--- src/rtl/pipe_net_n_if.sv ---
// rtl/pipe_net_n_if.sv - PipeIn ingress/egress/control bundle for pipe_net_n
interface pipe_net_n_if #(
    parameter int CHANNELS   = 4,
    parameter int DATA_WIDTH = 32,
    parameter int IDX_W      = $clog2(CHANNELS)
);
    logic [CHANNELS-1:0]            in_enq__ENA;
    logic [CHANNELS*DATA_WIDTH-1:0] in_enq_v;
    logic [CHANNELS-1:0]            in_enq__RDY;
    logic [CHANNELS-1:0]            out_enq__ENA;
    logic [CHANNELS*DATA_WIDTH-1:0] out_enq_v;
    logic [CHANNELS-1:0]            out_enq__RDY;
    logic                           pause__ENA;
    logic                           pause__RDY;
    logic                           cfg_route__ENA;
    logic [CHANNELS*IDX_W-1:0]      cfg_route_v;
    logic                           cfg_route__RDY;

    modport slave (
        input  in_enq__ENA, in_enq_v, out_enq__RDY, pause__ENA, cfg_route__ENA, cfg_route_v,
        output in_enq__RDY, out_enq__ENA, out_enq_v, pause__RDY, cfg_route__RDY
    );

    modport master (
        output in_enq__ENA, in_enq_v, out_enq__RDY, pause__ENA, cfg_route__ENA, cfg_route_v,
        input  in_enq__RDY, out_enq__ENA, out_enq_v, pause__RDY, cfg_route__RDY
    );
endinterface

--- src/rtl/pipe_net_n.sv ---
// rtl/pipe_net_n.sv - N-channel PipeIn fabric: ingress skids, round-robin per egress, egress FIFOs
module pipe_net_n #(
    parameter int CHANNELS   = 4,
    parameter int DATA_WIDTH = 32,
    parameter int DEPTH      = 4,
    parameter int CROSSED    = 0
) (
    input  logic         CLK,
    input  logic         nRST,
    pipe_net_n_if.slave  bus
);
    localparam int IDX_W = $clog2(CHANNELS);
    localparam int PTR_W = $clog2(DEPTH);
    localparam int CNT_W = PTR_W + 1;
    localparam logic [IDX_W:0]   CH_W1     = (IDX_W+1)'(CHANNELS);
    localparam logic [IDX_W-1:0] LAST_IDX  = IDX_W'(CHANNELS - 1);
    localparam logic [CNT_W-1:0] CNT_DEPTH = CNT_W'(DEPTH);

    typedef enum logic [1:0] {ST_RUN = 2'd0, ST_DRAIN = 2'd1, ST_IDLE = 2'd2} state_t;
    state_t r_state, w_state_nxt;

    logic [CHANNELS-1:0]   r_skid_vld;
    logic [DATA_WIDTH-1:0] r_skid_data [CHANNELS];
    logic [IDX_W-1:0]      r_dest      [CHANNELS];
    logic [IDX_W-1:0]      r_rr        [CHANNELS];
    logic [DATA_WIDTH-1:0] r_mem       [CHANNELS][DEPTH];
    logic [PTR_W-1:0]      r_wp        [CHANNELS];
    logic [PTR_W-1:0]      r_rp        [CHANNELS];
    logic [CNT_W-1:0]      r_cnt       [CHANNELS];

    logic [CHANNELS-1:0] w_accept, w_take, w_gnt_vld, w_pop;
    logic [IDX_W-1:0]    w_gnt_idx [CHANNELS];
    logic [IDX_W-1:0]    w_route   [CHANNELS];
    logic [IDX_W:0]      w_sum;
    logic [IDX_W-1:0]    w_cand;
    logic                w_all_empty;

    assign bus.in_enq__RDY    = ~r_skid_vld & {CHANNELS{r_state == ST_RUN}};
    assign bus.pause__RDY     = (r_state == ST_RUN);
    assign bus.cfg_route__RDY = (r_state == ST_IDLE);
    assign w_accept           = bus.in_enq__ENA & bus.in_enq__RDY;

    // Cyclic search from rr pointer; a skid has one destination so at most one egress takes it.
    always_comb begin
        w_gnt_vld = '0;
        w_take    = '0;
        w_sum     = '0;
        w_cand    = '0;
        for (int j = 0; j < CHANNELS; j++) begin
            w_gnt_idx[j] = '0;
            if (r_cnt[j] != CNT_DEPTH) begin
                for (int k = 0; k < CHANNELS; k++) begin
                    w_sum  = {1'b0, r_rr[j]} + (IDX_W+1)'(k);
                    w_cand = (w_sum >= CH_W1) ? IDX_W'(w_sum - CH_W1) : IDX_W'(w_sum);
                    if (!w_gnt_vld[j] && r_skid_vld[w_cand] && r_dest[w_cand] == IDX_W'(j)) begin
                        w_gnt_vld[j]   = 1'b1;
                        w_gnt_idx[j]   = w_cand;
                        w_take[w_cand] = 1'b1;
                    end
                end
            end
        end
    end

    always_comb begin
        w_all_empty = (r_skid_vld == '0);
        w_pop       = '0;
        for (int j = 0; j < CHANNELS; j++) begin
            w_pop[j] = (r_cnt[j] != '0) && bus.out_enq__RDY[j];
            if (r_cnt[j] != '0) w_all_empty = 1'b0;
        end
    end

    always_comb begin
        bus.out_enq__ENA = '0;
        bus.out_enq_v    = '0;
        for (int j = 0; j < CHANNELS; j++) begin
            bus.out_enq__ENA[j] = (r_cnt[j] != '0);
            if (r_cnt[j] != '0) bus.out_enq_v[j*DATA_WIDTH +: DATA_WIDTH] = r_mem[j][r_rp[j]];
        end
    end

    // Destinations beyond the channel count fold back by one subtraction (field < 2*CHANNELS).
    always_comb begin
        for (int i = 0; i < CHANNELS; i++) begin
            w_route[i] = bus.cfg_route_v[i*IDX_W +: IDX_W];
            if ({1'b0, w_route[i]} >= CH_W1) w_route[i] = IDX_W'({1'b0, w_route[i]} - CH_W1);
        end
    end

    always_comb begin
        w_state_nxt = r_state;
        case (r_state)
            ST_RUN:   if (bus.pause__ENA)     w_state_nxt = ST_DRAIN;
            ST_DRAIN: if (w_all_empty)        w_state_nxt = ST_IDLE;
            ST_IDLE:  if (bus.cfg_route__ENA) w_state_nxt = ST_RUN;
            default:                          w_state_nxt = ST_RUN;
        endcase
    end

    always_ff @(posedge CLK or negedge nRST) begin
        if (!nRST) begin
            r_state    <= ST_RUN;
            r_skid_vld <= '0;
            for (int i = 0; i < CHANNELS; i++) begin
                r_dest[i] <= (CROSSED != 0) ? IDX_W'(CHANNELS - 1 - i) : IDX_W'(i);
                r_rr[i]   <= '0;
                r_wp[i]   <= '0;
                r_rp[i]   <= '0;
                r_cnt[i]  <= '0;
            end
        end else begin
            r_state <= w_state_nxt;
            for (int i = 0; i < CHANNELS; i++) begin
                if (w_take[i])        r_skid_vld[i] <= 1'b0;
                else if (w_accept[i]) r_skid_vld[i] <= 1'b1;
                if (r_state == ST_IDLE && bus.cfg_route__ENA) r_dest[i] <= w_route[i];
            end
            for (int j = 0; j < CHANNELS; j++) begin
                if (w_gnt_vld[j]) begin
                    r_wp[j] <= r_wp[j] + PTR_W'(1);
                    r_rr[j] <= (w_gnt_idx[j] == LAST_IDX) ? '0 : w_gnt_idx[j] + IDX_W'(1);
                end
                if (w_pop[j]) r_rp[j] <= r_rp[j] + PTR_W'(1);
                if (w_gnt_vld[j] && !w_pop[j])      r_cnt[j] <= r_cnt[j] + CNT_W'(1);
                else if (!w_gnt_vld[j] && w_pop[j]) r_cnt[j] <= r_cnt[j] - CNT_W'(1);
            end
        end
    end

    // Payload storage carries no reset; validity lives in r_skid_vld and r_cnt.
    always_ff @(posedge CLK) begin
        for (int i = 0; i < CHANNELS; i++)
            if (w_accept[i]) r_skid_data[i] <= bus.in_enq_v[i*DATA_WIDTH +: DATA_WIDTH];
        for (int j = 0; j < CHANNELS; j++)
            if (w_gnt_vld[j]) r_mem[j][r_wp[j]] <= r_skid_data[w_gnt_idx[j]];
    end
endmodule

--- src/flat_wrapper.sv ---
// flat-port wrapper written by rule: the top's interface ports become plain ports
module pipe_net_n_flat 
#(
    parameter int CHANNELS   = 4,
    parameter int DATA_WIDTH = 32,
    parameter int DEPTH      = 4,
    parameter int CROSSED    = 0
)
  (CLK, nRST, bus_in_enq__ENA, bus_in_enq_v, bus_out_enq__RDY, bus_pause__ENA, bus_cfg_route__ENA, bus_cfg_route_v, bus_in_enq__RDY, bus_out_enq__ENA, bus_out_enq_v, bus_pause__RDY, bus_cfg_route__RDY);
  pipe_net_n_if #(.CHANNELS(CHANNELS), .DATA_WIDTH(DATA_WIDTH), .IDX_W((2))) bus_i ();
  input  logic CLK;
  input  logic nRST;
  input wire logic [$bits(bus_i.in_enq__ENA)-1:0] bus_in_enq__ENA;
  input wire logic [$bits(bus_i.in_enq_v)-1:0] bus_in_enq_v;
  input wire logic [$bits(bus_i.out_enq__RDY)-1:0] bus_out_enq__RDY;
  input wire logic [$bits(bus_i.pause__ENA)-1:0] bus_pause__ENA;
  input wire logic [$bits(bus_i.cfg_route__ENA)-1:0] bus_cfg_route__ENA;
  input wire logic [$bits(bus_i.cfg_route_v)-1:0] bus_cfg_route_v;
  output wire logic [$bits(bus_i.in_enq__RDY)-1:0] bus_in_enq__RDY;
  output wire logic [$bits(bus_i.out_enq__ENA)-1:0] bus_out_enq__ENA;
  output wire logic [$bits(bus_i.out_enq_v)-1:0] bus_out_enq_v;
  output wire logic [$bits(bus_i.pause__RDY)-1:0] bus_pause__RDY;
  output wire logic [$bits(bus_i.cfg_route__RDY)-1:0] bus_cfg_route__RDY;
  assign bus_i.in_enq__ENA = bus_in_enq__ENA;
  assign bus_i.in_enq_v = bus_in_enq_v;
  assign bus_i.out_enq__RDY = bus_out_enq__RDY;
  assign bus_i.pause__ENA = bus_pause__ENA;
  assign bus_i.cfg_route__ENA = bus_cfg_route__ENA;
  assign bus_i.cfg_route_v = bus_cfg_route_v;
  assign bus_in_enq__RDY = bus_i.in_enq__RDY;
  assign bus_out_enq__ENA = bus_i.out_enq__ENA;
  assign bus_out_enq_v = bus_i.out_enq_v;
  assign bus_pause__RDY = bus_i.pause__RDY;
  assign bus_cfg_route__RDY = bus_i.cfg_route__RDY;
  pipe_net_n #(.CHANNELS(CHANNELS), .DATA_WIDTH(DATA_WIDTH), .DEPTH(DEPTH), .CROSSED(CROSSED)) u_core (.CLK(CLK), .nRST(nRST), .bus(bus_i));
endmodule
--- config.mk ---
export PLATFORM = asap7
export DESIGN_NAME = pipe_net_n_flat
export DESIGN_NICKNAME = d
export VERILOG_FILES = /design/src/rtl/pipe_net_n_if.sv /design/src/rtl/pipe_net_n.sv /design/src/flat_wrapper.sv
export SDC_FILE = /design/constraint.sdc
export NUM_CORES = 1
export LEC_CHECK = 0
export BUFFER_PORTS_ARGS = -buffer_cell BUFx2_ASAP7_75t_R
export CORE_AREA = 1 1 32.2 32.4
export CORNER = BC
export CTS_CLUSTER_DIAMETER = 25
export CTS_CLUSTER_SIZE = 10
export DETAILED_ROUTE_END_ITERATION = 8
export DIE_AREA = 0 0 33.2 33.4
export MAX_ROUTING_LAYER = M5
export PLACE_DENSITY = 0.82
export SETUP_SLACK_MARGIN = 10.0
export SLEW_MARGIN = 20
export SYNTH_ARGS = -nofsm -noshare
export SYNTH_HDL_FRONTEND = slang
export SYNTH_SLANG_ARGS = --single-unit
--- constraint.sdc ---
# times in ps, capacitances in fF
create_clock -name CLK -period 236 [get_ports CLK]
set_input_delay 23.6 -clock CLK [delete_from_list [all_inputs] [get_ports CLK]]
set_output_delay 23.6 -clock CLK [all_outputs]
set_load 2 [all_outputs]
==> summary.md, run 1 <==
| Metric | Value |
|---|---|
| Global-route usage over all layers | `23.3%` |
| Die width | `33.2 um` |
| Clk Latency, worst-skew pair | `82 ps` |
| Setup TNS | `-23974 ps` |
| Routed length on M4 | `3110 um` |
| Reg area | `206 um2` |
| Share of layout cells above drive strength 1 | `48.3%` |
| Async set-reset flop share out of synthesis | `7.25%` |
| CTS Sinks | `690` |
| Worst EP required | `298 ps` |
| DR WL/cell | `3.19 um` |
| Final net count | `5282` |
| Cell row count | `116` |
| Root buffer selected by CTS | `BUFx8` |
| Seq/Total Area, Yosys | `38.6%` |
| R2r worst-path depth | `8` |
| Multi-input gate area | `279 um2` |
| Hpwl dp | `11000 um` |
| Synth unique cells | `41` |
| Synthesized area per cell | `0.128 um2` |
| Main synth FF type | `DFFHQNx1` |
| LEAKAGE | `0.449 uW` |
| Starting Density | `54.5%` |
| Global-route wire length before repair | `24600 um` |
| Final Hold Fails | `0` |
| N_diodes | `0` |
| Final core utilization | `67.3%` |
| Initial DRC count | `1345` |
| Finished Cell Area | `657 um2` |
| Clock Skew | `9.72 ps` |
| Clock buffer count from CTS | `78` |
| Post-Syn Area | `532 um2` |
| RSZ-0062 raised after global routing | `yes` |
| Via count | `46.9k` |
| RD Place Congestion | `0.723` |
| Dominant cells by area after synthesis | `DFFHQNx1, OA21x2, NAND2x1` |
| DRT Wirelength | `17400 um` |
| Syn-to-layout area delta | `23.4%` |
| Startpoint Class | `flip-flop` |
| Fmax | `3530 MHz` |
| Flop2flop setup slack | `-47 ps` |
| Period Utilization, post-route | `120%` |
| Critical path type | `reg -> reg` |
| Clock buffer depth | `3` |
| Core area | `976 um2` |
| Worst-Margin Slew | `91.1 ps` |
| M3 WL post-DR | `8320 um` |
| Max FO, Critical Path | `22` |
| Hold Path Stages | `6` |
| M2 wire length | `4980 um` |
| TritonRoute pass-1 iters | `5` |
| Vias in the first global route | `41.2k` |
| Die Y-Extent | `33.4 um` |
| # fillers | `3979` |
| Die area | `1110 um2` |
| GRT overflow | `0` |
| Run status | `complete, but fails checks` |
| Minimum clock period | `283 ps` |
| Failing checks | `setup timing` |
| Clk pin slew, worst setup/hold paths | `10 ps` |
| Worst Setup Slack, final | `-47.0 ps` |
| Post-route antenna net violation count | `0` |
| Final setup viols | `664` |
| Synth area leader | `DFFHQNx1` |
| #FFs+latches synth | `690` |
| Port bufs | `285` |
| CTS tree | `done` |
| Worst slack, placed | `-39.8 ps` |
| Top Ports | `286` |
| Max-Cap Viols | `0` |
| Max rail drop VDD | `0.0179 V` |
| CP Capture Type | `flip-flop` |
| DRC Markers | `0` |
| Via density | `8.62` |
| Synth Warn # | `1` |
| Top cell type's share of synthesized area | `35.1%` |
| WP data arrival | `345 ps` |
| Mapped Cells | `4169` |
| Placed cell area | `568 um2` |
| Largest net degree at the start of global routing | `106` |
| Pwr per Cell Area | `47600 nW/um2` |
| Slew Viols, Final | `0` |
| Worst Hold Class | `in -> reg` |
| H-Tree Depth | `3` |
| Rel. slew slack | `71.5%` |
-- flip-flops by register name (all words and copies together) (netlist names) --
signal and cells:
u_core.r_cnt 12, u_core.r_dest 8, u_core.r_mem 512, u_core.r_rp 8, u_core.r_rr 8, u_core.r_skid_data 128
u_core.r_skid_vld 4, u_core.r_state 2, u_core.r_wp 8
-- synth_stat cells, types with 85 or more instances --
library cell  number
AND3x1            99
AO21x1           182
AO32x1            85
AOI22x1          259
BUFx2            367
DFFHQNx1         640
INVx1            408
NAND2x1          549
NOR2x1            92
OA211x2          334
OA21x2           651
OR3x1            131
-- through the flow --
stage          cells  power [uW]  hold WS (ps)
2_1_floorplan   4218       21200         -2.19
3_3_place_gp    4684       24100          34.9
3_5_place_dp    4684       24200          35.2
4_1_cts         5420       30300         0.109
5_1_grt         5446       31800          2.22
6_report        5446       31200          6.06
-- kinds of logic (layout without fill, tap and decap cells) --
family	count (synthesis)	count (layout)	share of synthesized area, %
buffers and inverters	825	1762	9.23
AND/OR/NAND/NOR	1024	1024	17.2
other	1	50	0.00822
XOR/XNOR	24	24	0.724
flip-flops	690	690	38.6
AO/OA/AOI/OAI	1603	1603	34.1
adder cells (fa/ha/maj)	2	2	0.0767
-- worst paths after layout --
kind	start	to
max in group asynchronous	nRST	u_core.r_dest[4]
hold / removal	bus_cfg_route_v[6]	u_core.r_dest[0]
setup / recovery	u_core.r_dest[4]	u_core.r_mem[0][109]
hold reg to reg	u_core.r_mem[1][6]	u_core.r_mem[1][6]
setup reg to reg	u_core.r_dest[4]	u_core.r_mem[0][109]
min in group asynchronous	nRST	u_core.r_rr[1]
-- routing by layer --
metal  track usage (%)  vias to the layer above  share of wire (%)
M6                   -                        0                  0
M1                   -                    16415                  -
M5                6.02                        0                5.6
M4                7.04                      743                 18
M7                   -                        -                  0
M2                37.8                    24602                 29
M3                36.6                     5161                 48
-- worst max-delay path, cell delays in order (launching register included) --
cell and delay [ps]:
DFFASRHQNx1 54, INVx1 16, OR3x1 28, AO32x1 30, AO211x2 23, OR3x2 29, BUFx12f 17, OA211x2 40
AOI22x1 15
-- repair_timing --
item                                    in CTS  in global routing
endpoints found under the hold margin      187                  0
pin swaps                                   69                 74
hold buffers                               566                  0
gates cloned                                29                 17
endpoints found under the setup margin     666                717
gates resized for setup                    217                 74
setup buffers                               38                  9
-- area by class of cell --
type / count / share of cell area, %
Multi-Input combinational cell: 2653 / 42.5
Sequential cell: 690 / 31.3
Timing Repair Buffer: 1250 / 17.7
Clock buffer: 100 / 4.01
Inverter: 409 / 2.75
Tap cell: 291 / 1.29
Tie cell: 50 / 0.333
Clock inverter: 3 / 0.102
-- cell usage in the layout, fill, tap and decap left out, drive strengths merged, types with 2 or more instances in the layout --
cell       instances
NOR2              93
AND3              99
AO22              18
NAND3              6
AND2              37
AO221              2
OA211            334
OAI21             43
OA21             651
OR2               12
INV              411
DFFHQN           640
AO211              3
NOR3               4
AO21             182
OR4               84
FA                 2
OAI22              2
AOI21              4
OA22              14
AOI22            259
XNOR2             22
AO32              85
OR3              132
AND4               6
BUF             1350
DFFASRHQN         50
TIEHI             50
AOI211             4
NAND2            549
XOR2               2
-- report_power, final --
group / internal, uW / switching (uW)
sequential: 8380 / 2540
combinational: 8230 / 7080
clock: 3100 / 1910
Note: power is estimated with default switching activity, not from simulation.
==> run 2: changes to the inputs <==
--- a/config.mk
+++ b/config.mk
@@ -6,14 +6,14 @@
 export NUM_CORES = 1
 export LEC_CHECK = 0
 export BUFFER_PORTS_ARGS = -buffer_cell BUFx2_ASAP7_75t_R
-export CORE_AREA = 1 1 32.2 32.4
+export CORE_AREA = 1 1 33.8 34
 export CORNER = BC
 export CTS_CLUSTER_DIAMETER = 25
 export CTS_CLUSTER_SIZE = 10
 export DETAILED_ROUTE_END_ITERATION = 8
-export DIE_AREA = 0 0 33.2 33.4
+export DIE_AREA = 0 0 34.8 35
 export MAX_ROUTING_LAYER = M5
-export PLACE_DENSITY = 0.82
+export PLACE_DENSITY = 0.76
 export SETUP_SLACK_MARGIN = 10.0
 export SLEW_MARGIN = 20
 export SYNTH_ARGS = -nofsm -noshare
==> run 2 against run 1 <==
  * The flow still finishes with violations (setup timing)
  * Largest power group unchanged
  * Global-route usage down 2.1 points
  * Non-clock buffer count up 109
  * Die area up 9.8%
  * Utilization down 4.2 points
  * Sequential share of layout area down 0.84 points
  * Count of clock-buffer cells in the layout down 5
  * Clock power down 2%
  * Maximum frequency down 1.1%
  * Cell count up 2.2%
  * First-iteration DRC count down 7.0%
  * Sequential cell count unchanged
  * Highest routed layer unchanged
  * Clock skew up 0.47 ps
==> summary.md, run 2 (same netlist as run 1, synthesis figures left out) <==
| Metric | Value |
|---|---|
| Largest net degree at the start of global routing | `41 (-61%)` |
| Run status | `complete, but fails checks` |
| RSZ-0062 raised after global routing | `yes` |
| Clock Skew | `10.2 ps (+0.468 ps)` |
| Global-route wire length before repair | `24500 um (-0.67%)` |
| CTS tree | `done` |
| Startpoint Class | `flip-flop` |
| Final Hold Fails | `0 (unchanged)` |
| Worst-Margin Slew | `103 ps (+11.9 ps)` |
| Final setup viols | `665 (+0.15%)` |
| DRT Wirelength | `17800 um (+2.2%)` |
| Rel. slew slack | `67.8% (-3.7 points)` |
| Worst Setup Slack, final | `-50.2 ps (-3.18 ps)` |
| Clk pin slew, worst setup/hold paths | `9 ps (about the same)` |
| Max FO, Critical Path | `6 (-73%)` |
| Via count | `47.5k (+1.2%)` |
| Post-route antenna net violation count | `0 (unchanged)` |
| Vias in the first global route | `40.1k (-2.6%)` |
| Max reg flops | `512 (unchanged)` |
| N_diodes | `0 (unchanged)` |
| Pwr per Cell Area | `47400 nW/um2 (-0.46%)` |
| Clock buffer depth | `3 (unchanged)` |
| Layout Cells excl Fill | `5564 (+2.2%)` |
| Final net count | `5393 (+2.1%)` |
| Cell row count | `121 (+4.3%)` |
| Port bufs | `285 (unchanged)` |
| TritonRoute pass-1 iters | `5 (unchanged)` |
| Via density | `8.53 (-0.95%)` |
| Die Y-Extent | `35 um (+4.8%)` |
| Max rail drop VDD | `0.0240 V (+34%)` |
| H-Tree Depth | `3 (unchanged)` |
| DR WL/cell | `3.20 um (about the same)` |
| Die width | `34.8 um (+4.8%)` |
| Critical path type | `reg -> reg` |
| Clock buffer count from CTS | `78 (unchanged)` |
| Clk Latency, worst-skew pair | `81 ps (about the same)` |
| Failing checks | `setup timing` |
| Initial DRC count | `1251 (-7.0%)` |
| Grt M4 use | `5.56% (-1.5 points)` |
| Global route hottest layer | `M2` |
| Core area | `1070 um2 (+9.6%)` |
| Share of layout cells above drive strength 1 | `49.5% (+1.1 points)` |
| Minimum clock period | `286 ps (+3.18 ps)` |
| Top Ports | `286 (unchanged)` |
| GR Util M3 | `33.9% (-2.7 points)` |
| LEAKAGE | `0.473 uW (+5.4%)` |
| Starting Density | `49.8% (-4.8 points)` |
| Worst slack, placed | `-37.3 ps (+2.52 ps)` |
| Final core utilization | `63.1% (-4.2 points)` |
| Global-route usage over all layers | `21.1% (-2.1 points)` |
| Fmax | `3490 MHz (-1.1%)` |
| DRC Markers | `0 (unchanged)` |
| Cells after DPL | `4703 (+0.41%)` |
| Syn-to-layout area delta | `26.9%` |
| Die area | `1220 um2 (+9.8%)` |
| Most common cell after layout, fill and taps aside | `BUFx2` |
| Grt M2 use | `35.8% (-2.0 points)` |
| # fillers | `4736 (+19%)` |
| Hpwl dp | `11400 um (+3.3%)` |
| Worst EP required | `297 ps (-2 ps)` |
| Root buffer selected by CTS | `BUFx8` |
| RD Place Congestion | `0.742 (+2.5%)` |
| WP data arrival | `347 ps (+2 ps)` |
| CTS Sinks | `690 (unchanged)` |
| CP Capture Type | `flip-flop` |
| Period Utilization, post-route | `121% (+1.3 points)` |
| Commonest non-fill, non-tap cells in the layout | `BUFx2, OA21x2, DFFHQNx1` |
| Slew Viols, Final | `0 (unchanged)` |
| GRT overflow | `0 (unchanged)` |
| Worst Hold Class | `in -> reg` |
| Setup TNS | `-25954 ps (-1980 ps)` |
| Max-Cap Viols | `0 (unchanged)` |
[run 2: cell types whose count changed in the layout (fill, tap and decap cells not counted), sizes merged]
cell	delta
BUF	+104
AND2	+1
AO211	+1
[run 2: final cells by class]
class                           instances  area (um2)  share of cell area, %
Inverter                              409        18.0                   2.67
Sequential cell                       690         206                   30.5
Multi-Input combinational cell       2655         280                   41.5
Tie cell                               50        2.19                  0.324
Tap cell                              303        8.84                   1.31
Clock buffer                           95        25.7                   3.81
Timing Repair Buffer                 1359         134                   19.8
Clock inverter                          3       0.729                  0.108
[run 2: per-stage QoR]
stage | hold WS [ps] | power [uW] | area [um2]
finish | 6.82 | 32000 | 675
detailed placement | 35.2 | 24200 | 569
floorplan | -2.19 | 21200 | 541
global placement | 35.0 | 24100 | 569
CTS | 0.0153 | 31100 | 660
global route | 1.45 | 32600 | 675
[run 2: power breakdown]
part / internal (uW) / total [uW] / switching, uW
combinational: 8940 / 16100 / 7200
clock: 3040 / 4930 / 1890
sequential: 8380 / 10900 / 2500
total: 20400 / 32000 / 11600
[run 2: per-layer routing]
layer | up-vias | routed length, um
M4 | 670 | 3150
M2 | 25209 | 5330
M6 | 0 | 0
M3 | 4965 | 8560
M5 | 0 | 738
M7 | - | 0
M1 | 16636 | -
[run 2: critical path, cell delays in order, from the launching register on]
cell and delay [ps]:
DFFASRHQNx1 53, BUFx3 21, OR3x1 26, AO32x1 30, AO211x2 23, OR3x2 38
BUFx3 25, OA211x2 33, AOI22x1 14
[run 2: final timing paths]
path | from | end | slack (ps) | cells after the start
setup / recovery | u_core.r_skid_vld[3] | u_core.r_mem[0][33] | -50 | 8
hold / removal | bus_out_enq__RDY[3] | u_core.r_rp[0] | 7 | 5
setup reg to reg | u_core.r_skid_vld[3] | u_core.r_mem[0][33] | -50 | 8
hold reg to reg | u_core.r_mem[0][71] | u_core.r_mem[0][71] | 35 | 1
max in group asynchronous | nRST | u_core.r_dest[3] | 134 | 7
min in group asynchronous | nRST | u_core.r_rp[2] | 17 | 6
[run 2: repair_timing]
action / in CTS / in global routing
endpoints found under the hold margin: 210 / 0
pin swaps: 93 / 163
hold buffers: 570 / 0
setup endpoints to repair: 668 / 695
gates cloned: 59 / 43
setup buffers: 52 / 43
gates resized for setup: 329 / 152
